<file path="src/rtl/shift_issue_stage.sv">
// rtl/shift_issue_stage.sv - FIFO-buffered issue stage feeding shift_unit, with a registered result handshake.
// Optional SHIFT_ISSUE_STATS_EN adds a saturating issue_count port.
module shift_issue_stage #(
  parameter int DEPTH = 4
) (
  input  logic                     clk,
  input  logic                     rst_n,
  input  logic                     in_valid,
  output logic                     in_ready,
  input  logic [15:0]              in_op1,
  input  logic [15:0]              in_op2,
  input  logic [2:0]               in_sel,
  output logic [31:0]              shift_in,
  output logic [2:0]               shift_lines,
  input  logic [31:0]              shift_out,
  output logic                     out_valid,
  input  logic                     out_ready,
  output logic [31:0]              out_result,
  output logic [2:0]               out_sel,
  output logic [$clog2(DEPTH):0]   fifo_level
`ifdef SHIFT_ISSUE_STATS_EN
  ,
  output logic [15:0]              issue_count
`endif
);

  localparam int AW = $clog2(DEPTH);
  localparam logic [AW:0]   LVL_FULL = (AW+1)'(DEPTH);
  localparam logic [AW:0]   LVL_ONE  = (AW+1)'(1);
  localparam logic [AW-1:0] PTR_ONE  = AW'(1);

  typedef struct packed {
    logic [15:0] op1;
    logic [15:0] op2;
    logic [2:0]  sel;
  } entry_t;

  typedef enum logic {
    OUT_EMPTY = 1'b0,
    OUT_FULL  = 1'b1
  } out_state_e;

  entry_t        mem_q [DEPTH];
  entry_t        mem_d [DEPTH];
  logic [AW-1:0] wr_ptr_q, wr_ptr_d;
  logic [AW-1:0] rd_ptr_q, rd_ptr_d;
  logic [AW:0]   level_q, level_d;
  out_state_e    out_state_q, out_state_d;
  logic [31:0]   out_result_q, out_result_d;
  logic [2:0]    out_sel_q, out_sel_d;

  entry_t head;
  logic   fifo_empty;
  logic   push;
  logic   pop;

  // in_ready looks only at occupancy, so a full FIFO refuses a push even while popping.
  always_comb begin
    head        = mem_q[rd_ptr_q];
    fifo_empty  = (level_q == '0);
    in_ready    = (level_q != LVL_FULL);
    push        = in_valid & in_ready;
    pop         = !fifo_empty && ((out_state_q == OUT_EMPTY) || out_ready);
    shift_in    = fifo_empty ? 32'h0 : {head.op1, head.op2};
    shift_lines = fifo_empty ? 3'b000 : head.sel;
  end

  always_comb begin
    mem_d    = mem_q;
    wr_ptr_d = wr_ptr_q;
    rd_ptr_d = rd_ptr_q;
    level_d  = level_q;
    if (push) begin
      mem_d[wr_ptr_q] = {in_op1, in_op2, in_sel};
      wr_ptr_d        = wr_ptr_q + PTR_ONE;
    end
    if (pop) begin
      rd_ptr_d = rd_ptr_q + PTR_ONE;
    end
    case ({push, pop})
      2'b10:   level_d = level_q + LVL_ONE;
      2'b01:   level_d = level_q - LVL_ONE;
      default: level_d = level_q;
    endcase
  end

  always_comb begin
    out_state_d  = out_state_q;
    out_result_d = out_result_q;
    out_sel_d    = out_sel_q;
    case (out_state_q)
      OUT_EMPTY: begin
        if (pop) begin
          out_result_d = shift_out;
          out_sel_d    = head.sel;
          out_state_d  = OUT_FULL;
        end
      end
      OUT_FULL: begin
        // pop here already implies out_ready, so the register reloads back-to-back.
        if (pop) begin
          out_result_d = shift_out;
          out_sel_d    = head.sel;
        end else if (out_ready) begin
          out_state_d = OUT_EMPTY;
        end
      end
      default: out_state_d = OUT_EMPTY;
    endcase
  end

  always_ff @(posedge clk or negedge rst_n) begin
    if (!rst_n) begin
      for (int i = 0; i < DEPTH; i++) begin
        mem_q[i] <= '0;
      end
      wr_ptr_q     <= '0;
      rd_ptr_q     <= '0;
      level_q      <= '0;
      out_state_q  <= OUT_EMPTY;
      out_result_q <= 32'h0;
      out_sel_q    <= 3'b000;
    end else begin
      mem_q        <= mem_d;
      wr_ptr_q     <= wr_ptr_d;
      rd_ptr_q     <= rd_ptr_d;
      level_q      <= level_d;
      out_state_q  <= out_state_d;
      out_result_q <= out_result_d;
      out_sel_q    <= out_sel_d;
    end
  end

  assign out_valid  = (out_state_q == OUT_FULL);
  assign out_result = out_result_q;
  assign out_sel    = out_sel_q;
  assign fifo_level = level_q;

`ifdef SHIFT_ISSUE_STATS_EN
  logic [15:0] issue_count_q, issue_count_d;

  always_comb begin
    issue_count_d = issue_count_q;
    if (out_valid && out_ready && (issue_count_q != 16'hFFFF)) begin
      issue_count_d = issue_count_q + 16'd1;
    end
  end

  always_ff @(posedge clk or negedge rst_n) begin
    if (!rst_n) begin
      issue_count_q <= 16'h0;
    end else begin
      issue_count_q <= issue_count_d;
    end
  end

  assign issue_count = issue_count_q;
`endif

endmodule

</file>
<file path="config.mk">
export PLATFORM = ihp-sg13g2
export DESIGN_NAME = shift_issue_stage
export DESIGN_NICKNAME = d
export VERILOG_FILES = /design/src/rtl/shift_issue_stage.sv
export SDC_FILE = /design/constraint.sdc
export NUM_CORES = 1
export LEC_CHECK = 0
export BUFFER_PORTS_ARGS = -buffer_cell sg13g2_buf_2
export CORE_ASPECT_RATIO = 1.75
export CORE_UTILIZATION = 52
export DETAILED_ROUTE_END_ITERATION = 12
export PLACE_DENSITY_LB_ADDON = 0.12
export SLEW_MARGIN = 25
export SYNTH_ARGS = -nofsm -noshare
export SYNTH_HDL_FRONTEND = slang
export SYNTH_SLANG_ARGS = --single-unit
</file>
<file path="constraint.sdc">
create_clock -name clk -period 1.6 [get_ports clk]
set_clock_uncertainty 0.1 [all_clocks]
set_input_delay 0.32 -clock clk [delete_from_list [all_inputs] [get_ports clk]]
set_output_delay 0.32 -clock clk [all_outputs]
set_load 0.005 [all_outputs]
</file>
==> results.sh, run 1 <==
export IMPL_outcome="complete, but fails checks"
export IMPL_violations="fanout limit"
export IMPL_area_growth_synth_to_final_pct=21.7
export IMPL_synth_cells=504
export IMPL_clockBufferDepth=3
export IMPL_nNetsFinal=840
export IMPL_p_sw_uw=4480
export IMPL_netlist_area_um2=15200
export IMPL_finalCriticalPeriod_ns=1.58
export IMPL_arrival_ns=1.16
export IMPL_tightest_slew_ns=0.377
export IMPL_clkSinkCount=183
export IMPL_grt_max_degree=17
export IMPL_first_pass_iters=4
export IMPL_vias=4921
export IMPL_max_vdd_ir_drop_mv=12.5
export IMPL_ys_types=26
export IMPL_cts_root_buf="buf_8"
export IMPL_wirelength_um=27200
export IMPL_ioPinCount=146
export IMPL_yosys_area_share_xor_xnor_pct=0.479
export IMPL_portBuffers=145
export IMPL_path_class="flop to output port"
export IMPL_grt_pass1_wl_um=41700
export IMPL_fp_dieW_um=164
export IMPL_coreArea_um2=28700
export IMPL_die_area_um2=42800
export IMPL_rsz0062_at_grt="yes"
export IMPL_drv_slew=0
export IMPL_drc=0
export IMPL_switching_share_pct=21.1
export IMPL_postRouteAntennaNets=0
export IMPL_clock_fmax_mhz=632
export IMPL_p_per_area_nw_per_um2=1150
export IMPL_min_path_type="input pin to flop"
export IMPL_yosys_area_share_simple_pct=3.68
export IMPL_end_kind="output port"
export IMPL_cp_data_required_time_ns=1.18
export IMPL_finalHoldViolCount=0
export IMPL_relSlewSlack_pct=85.0
export IMPL_fin_tns_setup_ns=0
export IMPL_seq_area_frac_synth_pct=59.2
export IMPL_total_leakage_power_uw=0.814
export IMPL_grt_ovfl_total=0
export IMPL_clk_latency_ns=0.36
export IMPL_yosysMostFrequentCell="dfrbpq_1"
export IMPL_synth_nets=575
export IMPL_antenna_found_initial=0
export IMPL_syn_area_per_cell_um2=30.1
export IMPL_ctsHoldBuffers=0
export IMPL_gp_congestion=0.544
export IMPL_p_seq_share_pct=47.8
export IMPL_drv_fanout=1
export IMPL_crit_fanout=5
export IMPL_antenna_cells=0
export IMPL_finalPower_uw=21300
export IMPL_power_frac_clock_pct=20.7
export IMPL_htreeDepth=5
export IMPL_drtIter0Drc=158
export IMPL_drive_gt1_share_pct=36.6
export IMPL_start_util_pct=52.8
export IMPL_drv_cap=0
export IMPL_synth_comb_area_leader="multiplexers"
export IMPL_ys_warnings_count=1
export IMPL_yosys_top_cells_count="dfrbpq_1 (183), mux2_1 (166), nor2b_1 (37), mux4_1 (35)"
export IMPL_gr_usage_all_layers_pct=8.58
export IMPL_synth_ff_type="dfrbpq_1"
export IMPL_grt_pass1_vias=5577
export IMPL_hpwl_um=20400
export IMPL_start_kind="flop"
export IMPL_fin_ws_ns=0.0174
export IMPL_cts_buffers=49
export IMPL_synth_top_area_cell="dfrbpq_1"
export IMPL_muxShareOfSynthArea_pct=30.0
export IMPL_p_int_uw=16800
export IMPL_tapcell_inserted=0
export IMPL_clkTransAtPathRegs_ns=0.03
export IMPL_num_rows=59
export IMPL_ys_seq_elements=183
export IMPL_routed_via_density=6.34
export IMPL_period_share_pct=98.9
export IMPL_dp_slack_ns=0.0233
export IMPL_p_comb_share_pct=31.4
export IMPL_die_h_um=261
export IMPL_wl_per_cell_um=35.1
export IMPL_ys_top_cells_by_area="dfrbpq_1 (59%), mux2_1 (20%), mux4_1 (8.8%)"
export IMPL_cts_tree="done"
export IMPL_synth_compound_area_share_pct=0.395
export IMPL_setup_viol_count_final=0
export IMPL_synth_top_area_share_pct=59.2
area by class of cell:
class                           instances  area, um^2
Fill cell                            1275       10200
Inverter                                2        23.6
Sequential cell                       183        8970
Multi-Input combinational cell        282        5290
Clock buffer                           49        1500
Timing Repair Buffer                  251        2600
Clock inverter                          9        49.0
layer usage:
layer   up-vias  track usage [%]  routed length, um
Metal4        2                0                256
Metal2     2324             20.6              14200
Metal3       30             14.2              12800
Metal5        -                0                  6
Metal1     2565                -                  -
registers in the layout, indices dropped and copies added, names as in the netlist:
signal,count
mem_q,140
out_result,32
fifo_level,3
out_sel,3
rd_ptr_q,2
wr_ptr_q,2
out_valid,1
path summary, 6_finish.rpt:
check                                             to                 startpoint  slack (ns)  cells after the start
max reg2reg                    mem_q[62]$_DFFE_PN0P_  fifo_level[0]$_DFFE_PN0P_        0.11                      6
min reg2reg                  wr_ptr_q[1]$_DFFE_PN0P_    wr_ptr_q[1]$_DFFE_PN0P_        0.21                      1
min in group asynchronous      mem_q[34]$_DFFE_PN0P_                      rst_n        0.13                      1
max                                     shift_in[26]    rd_ptr_q[0]$_DFFE_PN0P_        0.02                      5
min                        out_result[6]$_DFFE_PN0P_               shift_out[6]        0.05                      2
max in group asynchronous     mem_q[113]$_DFFE_PN0P_                      rst_n        0.65                      5
cell families (layout without fill, tap and decap cells):
group           count (synthesis)  in the layout
mux                           211            211
compound gates                  6              6
flops                         183            183
xor+xnor                        5              5
simple gates                   60             60
buf+inv                        39            311
placed cells by master (no fill, tap or decap), types with 2 or more instances in the layout:
master and n:
buf_16 20, o21ai_1 3, inv_1 10, buf_8 49
nor2b_1 21, dfrbpq_1 179, nand2b_1 2, and4_2 2
mux4_1 35, mux2_1 166, nand2_1 5, buf_2 174
dfrbpq_2 4, xnor2_1 4, buf_1 50, nand3_1 6
buf_4 7, a21oi_1 2, nor2b_2 16, mux2_2 10
nor2_1 4
per-stage QoR:
step                      cell area (um^2)  util (%)  hold slack (ns)  cells
after floorplan                      15200         -            0.179    504
after global placement               16400      57.3            0.196    702
after detailed placement             16500      57.4            0.202    703
after CTS                            18300      63.8           0.0172    768
after global routing                 18400      64.3           0.0104    776
final                                18400      64.3           0.0467    776
critical path, cell delays in order (launching register included):
cell	delay, ns
dfrbpq_2	0.21
buf_8	0.10
buf_2	0.11
mux4_1	0.23
nor2b_2	0.09
buf_2	0.08
power groups by stage:
stage / clock network (uW) / registers, uW / logic [uW]
floorplan: 0 / 9940 / 4640
global placement: 0 / 10200 / 6040
detailed placement: 0 / 10200 / 6120
CTS: 4450 / 10200 / 6540
global route: 4650 / 10400 / 7180
finish: 4410 / 10200 / 6690
repair_timing:
item	CTS	global route
setup buffers	7	8
resized for setup	35	19
endpoints found under the hold margin	0	0
pin swaps	1	2
endpoints found under the setup margin	35	66
Note: power is estimated with default switching activity, not from simulation.
==> run 2, diff against run 1 <==
CTS_BUF_LIST = sg13g2_buf_4   (was not set)
==> run 2 against run 1 <==
Compared with the run above: the flow finishes with violations (fanout limit, setup timing); via count up 4.0%; fmax decreased by 2.2%; cell count is 4.3% higher; combinational power is 2% higher; die area unchanged; flip-flop and latch count did not move; register-to-register slack worse by 0.04 ns; core utilization is 0.86 points lower; worst setup slack got worse by 0.036 ns; hold slack got worse by 0.011 ns; sequential share of layout area grew 0.66 points.
==> results.sh, run 2 (synthesis results as in run 1) <==
export IMPL_portBuffers=145
export IMPL_num_rows=59
export IMPL_relSlewSlack_pct=84.2
export IMPL_critical_path_buf_inv_count=3
export IMPL_metal2_length_um=15200
export IMPL_max_vdd_ir_drop_mv=12.3
export IMPL_gp_congestion=0.544
export IMPL_grtUsagemetal4_pct=0
export IMPL_cp_data_required_time_ns=1.18
export IMPL_arrival_ns=1.20
export IMPL_end_kind="output port"
export IMPL_path_delay_family="buffers and inverters"
export IMPL_postRouteAntennaNets=0
export IMPL_fin_ws_ns=-0.0188
export IMPL_start_kind="flop"
export IMPL_first_pass_iters=5
export IMPL_placed_area_um2=16500
export IMPL_gr_usage_metal3_pct=14.1
export IMPL_grtUsagemetal2_pct=20.6
export IMPL_cts_tree="done"
export IMPL_wl_metal3_um=13100
export IMPL_clockBufferDepth=3
export IMPL_min_path_type="input pin to flop"
export IMPL_wirelength_um=28300
export IMPL_grt_pass1_vias=5622
export IMPL_antenna_found_initial=0
export IMPL_violations="fanout limit, setup timing"
export IMPL_fp_dieW_um=164
export IMPL_clkTransAtPathRegs_ns=0.05
export IMPL_period_share_pct=101
export IMPL_stdcell_area_um2=18200
export IMPL_clk_latency_ns=0.39
export IMPL_setup_viol_count_final=10
export IMPL_dp_slack_ns=0.0233
export IMPL_p_per_area_nw_per_um2=1060
export IMPL_crit_fanout=6
export IMPL_nNetsFinal=873
export IMPL_routed_via_density=6.32
export IMPL_htreeDepth=5
export IMPL_crit_top_cell="buf_8"
export IMPL_layout_common_cells="dfrbpq_1 (179), buf_2 (174), mux2_1 (166), buf_4 (57), buf_1 (51)"
export IMPL_drive_gt1_share_pct=35.7
export IMPL_cp_slowest_cell="mux4_1"
export IMPL_rsz0062_at_grt="yes"
export IMPL_layout_commonest_cell="dfrbpq_1"
export IMPL_clock_fmax_mhz=618
export IMPL_path_class="flop to output port"
export IMPL_drtIter0Drc=209
export IMPL_hpwl_um=20400
export IMPL_wl_per_cell_um=35.0
export IMPL_tapcell_inserted=0
export IMPL_outcome="complete, but fails checks"
export IMPL_grt_busiest_layer="Metal2"
export IMPL_die_h_um=261
export IMPL_coreArea_um2=28700
export IMPL_regMostFlops="mem_q"
export IMPL_wl_metal4_um=82
export IMPL_start_util_pct=52.8
export IMPL_finalHoldViolCount=0
export IMPL_drv_fanout=1
export IMPL_tightest_slew_ns=0.396
export IMPL_largest_register_ffs=140
export IMPL_cts_root_buf="buf_4"
export IMPL_vias=5116
export IMPL_ioPinCount=146
export IMPL_area_growth_synth_to_final_pct=20.1
export IMPL_drv_slew=0
export IMPL_cts_buffers=49
export IMPL_finalCriticalPeriod_ns=1.62
export IMPL_total_leakage_power_uw=0.814
export IMPL_grt_max_degree=17
export IMPL_antenna_cells=0
export IMPL_slowest_delay_ns=0.23
export IMPL_grt_ovfl_total=0
export IMPL_drv_cap=0
export IMPL_clkSinkCount=183
export IMPL_gr_usage_all_layers_pct=8.56
export IMPL_crit_path_cell_trace="buf_8 -> buf_8 -> mux4_1 -> nor2b_2 -> buf_2"
export IMPL_die_area_um2=42800
export IMPL_grt_pass1_wl_um=41600
export IMPL_drc=0
[run 2: cell count changes in the layout (fill, tap and decap cells not counted), sizes merged]
cell	previous run	this run
dlygate4sd3	0	30
buf	300	303
[run 2: what timing repair did]
item                                   4_1_cts  5_1_grt
pin swaps                                    1        1
hold buffers                                 0       30
gates resized for setup                     45       16
gates cloned                                 0        0
setup endpoints to repair                   36       93
setup buffers                               10        8
endpoints found under the hold margin        0       30
[run 2: final cells by class]
type	instances	area, um^2
Multi-Input combinational cell	282	5300
Fill cell	1288	10500
Clock inverter	9	49.0
Clock buffer	49	711
Sequential cell	183	8970
Inverter	2	23.6
Timing Repair Buffer	284	3140
[run 2: final timing paths]
check / endpoint / slack, ns / depth (start not counted) / from
hold reg to reg: wr_ptr_q[1]$_DFFE_PN0P_ / 0.22 / 1 / wr_ptr_q[1]$_DFFE_PN0P_
hold / removal: out_result[31]$_DFFE_PN0P_ / 0.04 / 2 / shift_out[31]
setup reg to reg: mem_q[21]$_DFFE_PN0P_ / 0.07 / 8 / fifo_level[0]$_DFFE_PN0P_
max in group asynchronous: mem_q[113]$_DFFE_PN0P_ / 0.69 / 5 / rst_n
setup / recovery: shift_in[13] / -0.02 / 5 / rd_ptr_q[0]$_DFFE_PN0P_
min in group asynchronous: mem_q[34]$_DFFE_PN0P_ / 0.10 / 1 / rst_n
[run 2: report_power, final]
group	internal, uW	switching (uW)	total (uW)
registers	9350	812	10200
logic	4530	2300	6820
clock network	1140	1100	2240
[run 2: per-stage QoR]
stage	total power [uW]	TNS (ns)	hold WS [ns]	util, %	cells
after detailed placement	16400	0	0.202	57.4	703
after global routing	20100	-2.98	0.00191	63.4	809
after global placement	16200	0	0.196	57.3	702
after CTS	19100	-0.403	0.00372	61.2	771
after floorplan	14600	0	0.179	-	504
final	19200	-0.0664	0.0357	63.4	809
[run 2: layer usage]
metal	up-vias	part of all wire, %
Metal1	2631	-
Metal2	2458	54
Metal3	27	46
Metal4	0	0.29
Metal5	-	0
